### config.mk
export PLATFORM = asap7
export DESIGN_NAME = bus_dev_fifo
export DESIGN_NICKNAME = d
export VERILOG_FILES = /design/src/rtl/bus_dev_fifo.sv
export SDC_FILE = /design/constraint.sdc
export NUM_CORES = 1
export LEC_CHECK = 0
export BUFFER_PORTS_ARGS = -buffer_cell BUFx2_ASAP7_75t_R
export CORE_MARGIN = 1.5
export CORE_UTILIZATION = 50
export CORNER = BC
export CTS_BUF_LIST = BUFx8_ASAP7_75t_R BUFx16f_ASAP7_75t_R
export DETAILED_ROUTE_END_ITERATION = 10
export PLACE_DENSITY = 0.79
export SETUP_SLACK_MARGIN = 40.0
export SYNTH_ARGS = -nofsm -noshare
export SYNTH_HDL_FRONTEND = slang
export SYNTH_SLANG_ARGS = --single-unit
### constraint.sdc
# times in ps, capacitances in fF
create_clock -name clk -period 230 [get_ports clk]
set_input_delay 46 -clock clk [delete_from_list [all_inputs] [get_ports clk]]
set_output_delay 46 -clock clk [all_outputs]
set_load 5 [all_outputs]
### src/rtl/bus_dev_fifo.sv
// bus_dev_fifo: per-device transmit FIFO feeding the bus generator/arbiter.
// The device side pushes packets; the arbiter consumes the head via pop.
// The head is presented first-word-fall-through on D_pop, qualified by pndng.
// Optional feature macro: DEV_FIFO_DROP_CNT_EN adds a saturating drop_cnt port.
module bus_dev_fifo #(
  parameter int pckg_sz = 16,
  parameter int depth   = 8
) (
  input  logic                       clk,
  input  logic                       reset,
  input  logic                       push,
  input  logic [pckg_sz-1:0]         D_push,
  output logic                       full,
  input  logic                       pop,
  output logic [pckg_sz-1:0]         D_pop,
  output logic                       pndng,
  output logic [$clog2(depth+1)-1:0] count,
  output logic                       overflow,
  output logic                       underflow
`ifdef DEV_FIFO_DROP_CNT_EN
  ,
  output logic [7:0]                 drop_cnt
`endif
);

  localparam int PW = $clog2(depth);
  localparam int CW = $clog2(depth + 1);

  logic [pckg_sz-1:0] mem [depth];

  logic [PW-1:0] rd_ptr_q, rd_ptr_d;
  logic [PW-1:0] wr_ptr_q, wr_ptr_d;
  logic [CW-1:0] count_q, count_d;
  logic          overflow_q, overflow_d;
  logic          underflow_q, underflow_d;

  logic pop_acc;
  logic push_acc;
  logic push_drop;

  // Status is decoded purely from the occupancy register.
  assign pndng = (count_q != '0);
  assign full  = (count_q == CW'(depth));
  assign count = count_q;

  // A pop frees a slot in the same cycle, so a push while full still fits.
  assign pop_acc   = pop & pndng;
  assign push_acc  = push & (~full | pop_acc);
  assign push_drop = push & ~push_acc;

  // Head mux; zero when empty so stale memory never leaks onto the bus.
  assign D_pop = pndng ? mem[rd_ptr_q] : '0;

  assign overflow  = overflow_q;
  assign underflow = underflow_q;

  // Next-state for pointers, occupancy and sticky error flags.
  always_comb begin
    // NOTE: every signal gets a default first so no path leaves it unassigned (no latch).
    rd_ptr_d    = rd_ptr_q;
    wr_ptr_d    = wr_ptr_q;
    count_d     = count_q;
    overflow_d  = overflow_q;
    underflow_d = underflow_q;

    if (pop_acc)  rd_ptr_d = rd_ptr_q + PW'(1);
    if (push_acc) wr_ptr_d = wr_ptr_q + PW'(1);

    if (push_acc && !pop_acc)      count_d = count_q + CW'(1);
    else if (pop_acc && !push_acc) count_d = count_q - CW'(1);

    if (push_drop)       overflow_d  = 1'b1;
    if (pop && !pndng)   underflow_d = 1'b1;
  end

  // Control state registers with asynchronous reset.
  always_ff @(posedge clk or posedge reset) begin
    // NOTE: sequential state uses non-blocking assignments so all flops update together.
    if (reset) begin
      rd_ptr_q    <= '0;
      wr_ptr_q    <= '0;
      count_q     <= '0;
      overflow_q  <= 1'b0;
      underflow_q <= 1'b0;
    end else begin
      rd_ptr_q    <= rd_ptr_d;
      wr_ptr_q    <= wr_ptr_d;
      count_q     <= count_d;
      overflow_q  <= overflow_d;
      underflow_q <= underflow_d;
    end
  end

  // Storage write port.
  always_ff @(posedge clk) begin
    // NOTE: memory has no reset; count gates visibility, so stale contents are never seen.
    if (push_acc && !reset) mem[wr_ptr_q] <= D_push;
  end

`ifdef DEV_FIFO_DROP_CNT_EN
  logic [7:0] drop_cnt_q, drop_cnt_d;

  // Saturating count of dropped pushes.
  always_comb begin
    drop_cnt_d = drop_cnt_q;
    if (push_drop && drop_cnt_q != 8'hFF) drop_cnt_d = drop_cnt_q + 8'd1;
  end

  // Drop counter register.
  always_ff @(posedge clk or posedge reset) begin
    if (reset) drop_cnt_q <= 8'd0;
    else       drop_cnt_q <= drop_cnt_d;
  end

  assign drop_cnt = drop_cnt_q;
`endif

endmodule

# [Word-level counts from Yosys, hierarchy flattened]
# Memory sizes are Yosys's and may differ from the RTL's.
# Index checks and enable logic that the tools add are counted.
[totals] reg_bits=12 latch_bits=0 ram_bits=128 romBits=0 inputBits=20 out_inout_bits=24 word_cells=32 mem_count=1
[classes] n_addsub=4 mul=0 div=0 n_lt_le_gt_ge=0 n_eq_ne=1 n_shift=0 n_mux=5 bitwise_logic=6 reduce_logical=10
[mem_list] name="mem" depth=8 width=16 read_ports=1 rd_ports_with_merged_regs=0 wr=1 line="29" source="logic [pckg_sz-1:0] mem [depth];"
[ops] cell="$mux W16" count=1
[ops] cell="$mux W4" count=2
[ops] cell="$add A3 B1 Y3 const B" count=2
[ops] cell="$add A4 B1 Y4 const B" count=1
[ops] cell="$eq A4 B4 Y1 const B" count=1
[ops] cell="$logic_and A1 B1 Y1" count=4
[ops] cell="$logic_not A1 Y1" count=4
[ops] cell="$reduce_bool A4 Y1" count=1
[ops] cell="$sub A4 B1 Y4 const B" count=1
[ops] cell="$and A1 B1 Y1" count=3
[ops] cell="$mux W1" count=2
[ops] cell="$not A1 Y1" count=2
[ops] cell="$reduce_bool A2 Y1" count=1
[ops] cell="$or A1 B1 Y1" count=1

# [Depth between registers and ports, before layout]
# Gate-level depths: netlist of the first run.
[logic_depth] ltp_word=8 mapped_depth=9 ltp_nobuf=8

# [Worst setup path before layout of the first run]
# Ideal clock, no wire load.
[synth_timing] path_type="register -> register" startpoint="reg count_q[1] (netlist: count[1])" endpoint="reg count_q[1] (netlist: count[1])" t_arrival_ps=217.7 slack_ps=-3.2 stages_incl_launch_ff=8 cell_sequence="DFFASRHQNx1 AND4x2 AO21x1 NAND2x1 FAx1 AND4x2 AO21x1 AOI221x1"
[synth_via] elab_chain_cells=7 elab_cells_between_ends=15 classes_between="2 x add/sub; 1 x eq/ne; 2 x mux; 4 x bitwise; 6 x reduce/logical"
[synth_lines] item="from (decl)" line="33" source="logic [CW-1:0] count_q, count_d;"
[synth_lines] item="from (signal assigned)" line="88" source="count_q <= count_d;"
[synth_lines] item="$reduce_bool A4 Y1 / $eq A4 B4 Y1 (equally long branches)" line="42, 43"
[synth_lines] item="$and A1 B1 Y1 / $not A1 Y1 (equally long branches)" line="47, 48"
[synth_lines] item="$or A1 B1 Y1" line="48" source="assign push_acc = push & (~full | pop_acc);"
[synth_lines] item="$and A1 B1 Y1" line="48"
[synth_lines] item="$logic_not A1 Y1" line="70" source="else if (pop_acc && !push_acc) count_d = count_q - CW'(1);"
[synth_lines] item="$logic_and A1 B1 Y1" line="70"
[synth_lines] item="$reduce_bool A2 Y1 (no line)"
# Several ways; a longest one is shown, not always the timed one. The select of a mux whose other input is x is not followed.
# A chain may end at the register's enable or synchronous reset.

# [Worst setup path in the final report of the first run]
[layout_timing] startpoint="reg rd_ptr_q[0]" endpoint="out D_pop[0]"
[layout_via] elab_chain_cells=2
[layout_lines] item="from (decl)" line="31" source="logic [PW-1:0] rd_ptr_q, rd_ptr_d;"
[layout_lines] item="from (signal assigned)" line="86" source="rd_ptr_q <= rd_ptr_d;"
[layout_lines] item="$mem_v2 Z8 W16"
[layout_lines] item="$mux W16" line="52" source="assign D_pop = pndng ? mem[rd_ptr_q] : '0;"
[layout_lines] item="to (decl)" line="15" source="output logic [pckg_sz-1:0] D_pop,"
# No other way between the ends.

==> run metrics, run 1 <==
status=complete, but fails checks; violated checks=setup timing; total number of placement rows=53; Distinct cells, synth=34; cell internal power dissipation=4630 uW; power density over the cells=55700 nW/um2; utilization after layout=0.625; deepest level of the CTS H-tree=4; fmax=3.47 GHz; CTS tree=built; insertion delay of the later-clocked pin in the worst-skew pair=62 ps; standby leakage power=0.0859 uW; HPWL after DPL=1410 um; smallest setup slack after layout=-57.8 ps; worst IR drop on VDD=0.0155 V; hold crit path type=in -> async; fraction of final layout cells with drive strength greater than 1=0.456; Critical Path RT=184 ps; number of nets still failing antenna checks after routing=0; first-pass GRT wire length=3970 um; area added between synthesis and finish=23.7%; peak per-stage delay on the critical path=42 ps; number of design rule violations left after detail routing=0; first-pass iteration count of the detailed router=6; share of the clock period used by the worst path after layout=1.25; switching part of the total=0.355; via count=8093; count of input and output buffers=43; routing usage on M3=0.218; vias per std cell=7.93; worst slew slack as a fraction of its limit=0.785; Avg Synthesized Cell Area=0.133 um2; post-layout power=7180 uW; final setup violation count=143; clk_skew=8.20 ps; Critical Path Source=rd_ptr_q[0]; sequential element share of the synthesized area=0.402; largest fanout on the critical path=10; clock transition at the register clock pins on the worst setup and hold paths after CTS=13 ps; vias in the first global route=7110; slowest CP cell=DFFASRHQNx1_ASAP7_75t_R; CP Cell Sequence=BUFx6f, BUFx10, AND2x2, AO21x1, AOI22x1, OA211x2, BUFx6f; floorplan core area=206 um2; clock net sink count=140; CTS Root Cell=BUFx8_ASAP7_75t_R; Worst Tran Pin Value=68.8 ps; number of inserted diodes=0; largest net degree at the start of global routing=26; final hold viol count=0; RD Place Congestion=0.542; non-filler instance count after layout=1020; startpoint types=flop; Syn Inst Count=786; grt M2 use=0.243; part of the total power dissipated in sequential elements=0.292; M4 track demand over resource=0.0245; CTS Buffer Depth=2; cell repeated most along the worst path=BUFx6f_ASAP7_75t_R; die outline height=17.4 um; Slew Viols, Final=0; number of placed instances with taps included=923; total wire length=2660 um; number of buffers created by CTS=17; Chip Width=17.4 um; launch point of the worst reg-to-reg path=count[2]; setup repair after global routing missed its margin=true; part of the power in the clock network=0.166; starting density of the core=0.505; total number of yosys warnings=1; max-cap check violation count=0; Tot GR Track Use=0.105; Place WS=1.45 ps; register bit total from synthesis=140; highest-utilization routing layer at the global route stage=M2; arrival time at the worst endpoint=242 ps; area enclosed by the die boundary=304 um2; kind of critical path=reg -> out; net load switching power=2550 uW; Comb pwr share=0.541; path depth of the worst reg2reg path=11; layout net count=922; Syn Std Cell Area=104 um2; Critical Path Sink Type=output port; I/O pin total=44; crit path time final=288 ps; remaining global-route overflow=0; average routed wire per standard cell=2.61 um; Detailed Route Iter0 Violations=202
sequential cells by signal (all words and copies together), names as in the netlist:
register   flops
count          4
mem          128
overflow       1
rd_ptr_q       3
underflow      1
wr_ptr_q       3
through the flow:
step	TNS, ps	hold WS [ps]	cell area [um2]
finish	-1550	7.85	129
global route	-2079	6.97	129
CTS	-798	7.13	127
detailed placement	0	45.0	108
global placement	0	44.7	108
floorplan	-4.52	43.5	106
cell usage after synthesis (all sizes together):
cell type / count / area [um2]
OR5: 1 / 0.117
AND2: 59 / 5.22
OAI21: 17 / 1.98
AO21: 181 / 17.4
NAND3: 1 / 0.292
NOR2: 2 / 0.175
OR2: 4 / 0.408
FA: 1 / 0.204
NAND2: 23 / 2.01
INV: 81 / 3.54
AOI221: 1 / 0.204
AOI21: 65 / 7.58
XOR2: 2 / 0.321
AOI22: 17 / 2.48
BUF: 68 / 8.28
AND3: 71 / 6.21
AND5: 2 / 0.233
AND4: 4 / 0.437
OA211: 35 / 4.08
OR3: 3 / 0.262
XNOR2: 3 / 0.481
TIEHI: 1 / 0.0437
OR4: 4 / 0.408
DFFHQN: 128 / 37.3
DFFASRHQN: 12 / 4.55
worst max-delay path: cells and delay by family, from the launching register on:
kind / cells / cell delay (ps)
buf+inv: 3 / 62
compound gates: 3 / 50
flops: 1 / 42
simple gates: 1 / 17
layout by cell type (no fill, tap or decap), types with 5 or more instances in the layout:
master,synthesis,final
AO21x2_ASAP7_75t_R,109,109
NAND2x1_ASAP7_75t_R,23,18
BUFx16f_ASAP7_75t_R,0,20
AND2x4_ASAP7_75t_R,1,28
INVx2_ASAP7_75t_R,0,5
OAI21x1_ASAP7_75t_R,17,17
AOI22x1_ASAP7_75t_R,17,17
INVx4_ASAP7_75t_R,0,6
INVx5_ASAP7_75t_R,0,6
AO21x1_ASAP7_75t_R,72,72
AOI21x1_ASAP7_75t_R,65,65
BUFx3_ASAP7_75t_R,9,46
DFFASRHQNx1_ASAP7_75t_R,12,12
BUFx4f_ASAP7_75t_R,1,6
AND3x1_ASAP7_75t_R,71,69
BUFx2_ASAP7_75t_R,36,24
DFFHQNx1_ASAP7_75t_R,128,128
TIEHIx1_ASAP7_75t_R,1,12
INVx1_ASAP7_75t_R,81,73
OA211x2_ASAP7_75t_R,35,35
AND2x2_ASAP7_75t_R,58,31
BUFx12f_ASAP7_75t_R,14,10
BUFx6f_ASAP7_75t_R,5,55
NAND2x2_ASAP7_75t_R,0,5
cells by family after synthesis:
logic type | after synthesis | synth area share
AOI/OAI and AO/OA | 316 | 0.324
xor gates and xnor gates | 5 | 0.00769
adders and majority gates | 1 | 0.00196
buffers and inverters | 149 | 0.113
DFF | 140 | 0.402
other | 1 | 0.000419
and+or+nand+nor | 174 | 0.151
repair_timing:
item	4_1_cts	5_1_grt
setup buffers	24	13
endpoints found under the hold margin	3	0
endpoints found under the setup margin	152	153
gates resized for setup	180	22
hold buffers	2	0
pin swaps	128	30
cloned	25	1
routing by layer:
layer / vias to the layer above / routed length, um
M1: 2908 / -
M4: 57 / 364
M2: 4464 / 886
M7: - / 0
M3: 662 / 1370
M6: 0 / 0
M5: 2 / 46
layout make-up:
cell class | count | area, um2
flip-flops and latches | 140 | 41.9
well taps | 106 | 3.09
repair buffers | 149 | 19.4
inverters | 81 | 3.81
clock buffers | 19 | 5.66
fillers | 875 | 77.3
tie cells | 12 | 0.525
clock inverters | 13 | 1.11
multi-input cells | 500 | 53.5
path summary, 6_finish.rpt:
path / to / slack (ps)
max in group asynchronous: count[3] / 180
setup / recovery: D_pop[0] / -58
hold / removal: wr_ptr_q[2] / 8
hold reg to reg: mem[3][0] / 45
min in group clk: mem[7][2] / 9
setup reg to reg: mem[4][13] / -9
power groups by stage:
stage	clock [uW]	sequential, uW	combinational [uW]
2_1_floorplan	0	2070	2770
6_report	1200	2100	3890
3_5_place_dp	0	2110	3040
4_1_cts	1190	2090	3730
3_3_place_gp	0	2100	3020
5_1_grt	1220	2120	4000
(Power assumes the default switching activity.)
==> run 2, diff against run 1 <==
Settings changed: CELL_PAD_IN_SITES_DETAIL_PLACEMENT set to 0, CELL_PAD_IN_SITES_GLOBAL_PLACEMENT set to 1, CORE_UTILIZATION 50 to 45, PLACE_DENSITY 0.79 to 0.86.
==> run 2 against run 1 <==
Effect of this change: the flow still finishes with violations (setup timing); power down 1.6%; count of clock-buffer cells in the layout unchanged; register-to-register slack got worse by 6 ps; global-route usage shrank 0.83 points; sequential cell count is the same; final cell count up 2.3%; critical path depth is the same; cell area rose by 0.38%; routed wire length shrank 1.6%; clock power shrank 5%; maximum frequency grew 4.5%; largest cell class unchanged; largest power group unchanged.
==> run metrics, run 2 (same netlist as run 1, synthesis figures left out) <==
hold crit path type=in -> reg; M2 wire length=945 um; Sum Neg Setup Slack=-740 ps; M3 layer wire length in the routed design=1300 um; launch point of the worst reg-to-reg path=count[3]; switching part of the total=0.350; M4 wirelength from detailed routing=339 um; CTS Buffer Depth=2; arrival time at the worst endpoint=229 ps; insertion delay of the later-clocked pin in the worst-skew pair=61 ps; final setup violation count=20; status=complete, but fails checks; I/O pin total=44; CTS Root Cell=BUFx8_ASAP7_75t_R; area taken by multi-input logic gates=52.1 um2; part of the total power dissipated in sequential elements=0.294; startpoint of the lowest-slack hold path=D_push[11]; starting density of the core=0.463; # fillers=1031; fraction of final layout cells with drive strength greater than 1=0.460; CTS tree=built; number of buffers created by CTS=17; clock net sink count=140; largest fanout on the critical path=21; grt M2 use=0.230; cell internal power dissipation=4590 uW; number of placed instances with taps included=932; routing usage on M3=0.194; crit path time final=275 ps; Chip Width=18.2 um; destination of the worst register-to-register timing path=count[1]; largest net degree at the start of global routing=22; CP Cell Sequence=BUFx6f, BUFx12f, AND2x2, AO21x1, AOI22x1, OA211x2, BUFx6f; die outline height=18.2 um; vias per std cell=7.59; number of inserted diodes=0; via count=7916; floorplan core area=225 um2; first-pass GRT wire length=3950 um; highest-utilization routing layer at the global route stage=M2; cell repeated most along the worst path=BUFx6f_ASAP7_75t_R; vias in the first global route=7027; Slew Viols, Final=0; HPWL after DPL=1490 um; register with the most flip-flops=mem; Detailed Route Iter0 Violations=153; remaining global-route overflow=0; slowest CP cell=DFFASRHQNx1_ASAP7_75t_R; R2R setup slack=-16 ps; Worst Tran Pin Value=63.6 ps; worst hold path cell count=2; utilization after layout=0.575; part of the power in the clock network=0.162; post-layout power=7070 uW; count of input and output buffers=43; Critical Path RT=184 ps; net load switching power=2480 uW; Place WS=3.51 ps; non-filler instance count after layout=1043; fmax=3.63 GHz; path depth of the worst reg2reg path=10; share of the clock period used by the worst path after layout=1.20; capture endpoint of the worst hold path=mem[4][11]; total number of placement rows=55; Critical Path Sink Type=output port; number of nets still failing antenna checks after routing=0; deepest level of the CTS H-tree=4; kind of critical path=reg -> out; Comb pwr share=0.544; violated checks=setup timing; clk_skew=10.5 ps; first-pass iteration count of the detailed router=4; leading cell type in the layout, fill and taps excluded=DFFHQNx1_ASAP7_75t_R; worst IR drop on VDD=0.0255 V; total wire length=2620 um; smallest setup slack after layout=-45.4 ps; area enclosed by the die boundary=332 um2; layout net count=942; peak per-stage delay on the critical path=41 ps; power density over the cells=54600 nW/um2; Largest register FFs=128; number of design rule violations left after detail routing=0; M4 track demand over resource=0.0302; commonest non-fill, non-tap cells in the layout=128 x DFFHQNx1_ASAP7_75t_R, 109 x AO21x2_ASAP7_75t_R, 77 x INVx1_ASAP7_75t_R; Reg area=41.9 um2; standby leakage power=0.0856 uW; RD Place Congestion=0.539; worst slew slack as a fraction of its limit=0.801; max-cap check violation count=0; average routed wire per standard cell=2.51 um; setup repair after global routing missed its margin=true; final hold viol count=0; area added between synthesis and finish=24.2%; startpoint types=flop; clock transition at the register clock pins on the worst setup and hold paths after CTS=11 ps; Tot GR Track Use=0.0964
[run 2: cell types whose count changed in the layout (fill, tap and decap cells not counted), moves of 2 or more]
cell,delta
AND2x2_ASAP7_75t_R,+21
AND2x4_ASAP7_75t_R,-21
BUFx6f_ASAP7_75t_R,+19
BUFx12f_ASAP7_75t_R,+6
BUFx3_ASAP7_75t_R,+5
INVx5_ASAP7_75t_R,-5
BUFx16f_ASAP7_75t_R,-4
INVx1_ASAP7_75t_R,+4
BUFx10_ASAP7_75t_R,-3
BUFx4f_ASAP7_75t_R,-2
INVx3_ASAP7_75t_R,+2
INVx4_ASAP7_75t_R,-2
[run 2: worst max-delay path by stage]
stage                endpoint        start  cells past startpoint
floorplan            count[1]     count[1]                      7
global placement     D_pop[9]  rd_ptr_q[0]                      6
detailed placement   count[1]          pop                      8
CTS                 D_pop[11]  rd_ptr_q[0]                      7
global route        D_pop[11]  rd_ptr_q[0]                      7
finish               D_pop[1]  rd_ptr_q[0]                      7
[run 2: metal layers]
layer  up-vias  part of all wire
M5           0             0.014
M3         580              0.50
M1        2950                 -
M4          45              0.13
M6           0                 0
M7           -                 0
M2        4341              0.36
[run 2: worst max-delay path, delay by kind of cell, from the launching register on]
| family | cells | cell delay, ps |
|---|---|---|
| buf+inv | 3 | 55 |
| simple gates | 1 | 18 |
| compound gates | 3 | 50 |
| flops | 1 | 41 |
[run 2: power by group through the flow]
stage                     Combinational, uW  Sequential (uW)  Clock, uW
after floorplan                        2770             2070          0
after detailed placement               3030             2110          0
after CTS                              3670             2080       1140
final                                  3850             2080       1140
after global placement                 3020             2100          0
after global routing                   3990             2100       1170
[run 2: area by class of cell]
class,count,area share
Clock inverter,12,0.00552
Tie cell,12,0.00405
Timing Repair Buffer,168,0.167
Inverter,81,0.0296
Clock buffer,19,0.0437
Sequential cell,140,0.323
Multi-Input combinational cell,501,0.402
Tap cell,110,0.0248
[run 2: repair_timing]
action                                  CTS  global route
cloned                                   28             2
pin swaps                               102            12
setup buffers                            32            16
endpoints found under the setup margin  152           152
hold endpoints to repair                  1             0
resized for setup                       193            22
hold buffers                              2             0
[run 2: stage by stage]
step / hold WS, ps / cell area [um2]
3_5_place_dp: 44.9 / 108
5_1_grt: 3.30 / 130
4_1_cts: 5.18 / 127
2_1_floorplan: 43.5 / 106
6_report: 1.98 / 130
3_3_place_gp: 44.6 / 108
==> run 3, diff against run 2 <==
Settings changed: CORE_UTILIZATION 45 to 35, PLACE_DENSITY 0.86 to 0.71.
==> run 3 against run 2 <==
Effect of this change: the flow still finishes with violations (setup timing); worst setup slack lost 3.7 ps; global-route usage shrank 1.7 points; combinational power grew 1%; worst hold slack lost 0.065 ps; final cell count grew 1.1%; routed wire length grew 4.3%; maximum frequency shrank 1.3%; power grew 3.5%; largest cell class unchanged.
==> run metrics, run 3 (same netlist as run 1, synthesis figures left out) <==
final setup violation count=20; CTS Buffer Depth=2; via count=7813; remaining global-route overflow=0; CTS Root Cell=BUFx8_ASAP7_75t_R; fraction of final layout cells with drive strength greater than 1=0.461; # fillers=1409; Worst Tran Pin Value=66.6 ps; fmax=3.58 GHz; max-cap check violation count=0; share of the clock period used by the worst path after layout=1.21; Chip Width=20.3 um; average routed wire per standard cell=2.59 um; post-detailed-placement cell area=109 um2; part of the power in the clock network=0.182; smallest setup slack after layout=-49.1 ps; number of inserted diodes=0; net load switching power=2560 uW; clock net sink count=140; Critical Path Sink Type=output port; setup repair after global routing missed its margin=true; worst slew slack as a fraction of its limit=0.792; R2R setup slack=-4 ps; deepest level of the CTS H-tree=4; power density over the cells=55900 nW/um2; largest net degree at the start of global routing=31; hold crit path type=in -> async; CTS tree=built; Detailed Route Iter0 Violations=179; post-layout power=7320 uW; total wire length=2740 um; HPWL after DPL=1560 um; largest fanout on the critical path=12; final std cell area, no fill=131 um2; Slew Viols, Final=0; number of design rule violations left after detail routing=0; violated checks=setup timing; standby leakage power=0.0863 uW; Tot GR Track Use=0.0794; part of the total power dissipated in sequential elements=0.285; first-pass iteration count of the detailed router=4; arrival time at the worst endpoint=233 ps; status=complete, but fails checks; register with the most flip-flops=mem; Sum Neg Setup Slack=-751 ps; area added between synthesis and finish=25.6%; clock transition at the register clock pins on the worst setup and hold paths after CTS=10 ps; starting density of the core=0.356; launch point of the worst reg-to-reg path=count[3]; count of input and output buffers=43; Largest register FFs=128; Critical Path RT=184 ps; worst IR drop on VDD=0.0159 V; I/O pin total=44; crit path time final=279 ps; startpoint types=flop; leading cell type in the layout, fill and taps excluded=DFFHQNx1_ASAP7_75t_R; switching part of the total=0.349; layout net count=936; RD Place Congestion=0.553; clk_skew=5.38 ps; floorplan core area=293 um2; area enclosed by the die boundary=410 um2; vias per std cell=7.41; die outline height=20.3 um; vias in the first global route=6756; total number of placement rows=63; insertion delay of the later-clocked pin in the worst-skew pair=60 ps; number of nets still failing antenna checks after routing=0; number of placed instances with taps included=947; Critical Path Source=rd_ptr_q[0]; Comb pwr share=0.533; number of buffers created by CTS=17; first-pass GRT wire length=4010 um; kind of critical path=reg -> out; final hold viol count=0; cell internal power dissipation=4760 uW; commonest non-fill, non-tap cells in the layout=128 x DFFHQNx1_ASAP7_75t_R, 109 x AO21x2_ASAP7_75t_R, 75 x INVx1_ASAP7_75t_R; non-filler instance count after layout=1054
## run 3: cell types whose count changed in the layout (fill, tap and decap cells not counted), sizes merged
cell	change
BUF	-4
INV	-2
OA211	+1
## run 3: path summary, 6_finish.rpt
kind / end / cells after the start
worst max-delay path: D_pop[11] / 7
worst min-delay path: wr_ptr_q[2] / 3
worst max register to register: count[1] / 9
worst min register to register: mem[4][1] / 2
max in group asynchronous: underflow / 4
min in group clk: mem[4][2] / 2
## run 3: worst max-delay path, cell delays in order (launching register included)
cell	delay, ps
DFFASRHQNx1_ASAP7_75t_R	42
BUFx6f_ASAP7_75t_R	22
INVx5_ASAP7_75t_R	12
BUFx4f_ASAP7_75t_R	21
AO21x1_ASAP7_75t_R	17
AOI22x1_ASAP7_75t_R	8
OA211x2_ASAP7_75t_R	28
BUFx3_ASAP7_75t_R	17
## run 3: layer usage
metal  wire [um]  track usage  vias to the layer above  part of all wire
M3          1300        0.153                      464              0.48
M7             0            0                        -                 0
M4           277       0.0246                       40              0.10
M1             -            -                     2942                 -
M5            36       0.0132                        0             0.013
M2          1120        0.195                     4367              0.41
M6             0            0                        0                 0
## run 3: timing repair
action                                  4_1_cts  5_1_grt
setup buffers                                35       11
pin swaps                                    57       30
endpoints found under the hold margin         6        0
endpoints found under the setup margin      152      154
hold buffers                                  1        0
resized for setup                           150       54
gates cloned                                 24        4
## run 3: layout make-up
class                           count  area (um2)  share of cell area
Multi-Input combinational cell    502        53.2               0.406
Sequential cell                   140        41.9               0.320
Timing Repair Buffer              161        20.3               0.155
Clock buffer                       22        6.77              0.0517
Inverter                           81        3.81              0.0291
Tap cell                          126        3.67              0.0281
Clock inverter                     10       0.846             0.00646
Tie cell                           12       0.525             0.00401
## run 3: per-stage QoR
step | worst slack, ps | hold WS, ps | util
2_1_floorplan | -2.46 | 43.5 | -
3_3_place_gp | 5.81 | 44.8 | 0.371
3_5_place_dp | 4.44 | 45.0 | 0.371
4_1_cts | -45.6 | 0.892 | 0.434
5_1_grt | -56.1 | 1.68 | 0.447
6_report | -49.1 | 1.91 | 0.447
## run 3: power groups by stage
| stage | clock (uW) | combinational (uW) | sequential, uW |
|---|---|---|---|
| CTS | 1330 | 3660 | 2080 |
| global route | 1370 | 4040 | 2110 |
| global placement | 0 | 3070 | 2120 |
| finish | 1330 | 3900 | 2090 |
| floorplan | 0 | 2770 | 2070 |
| detailed placement | 0 | 3080 | 2110 |
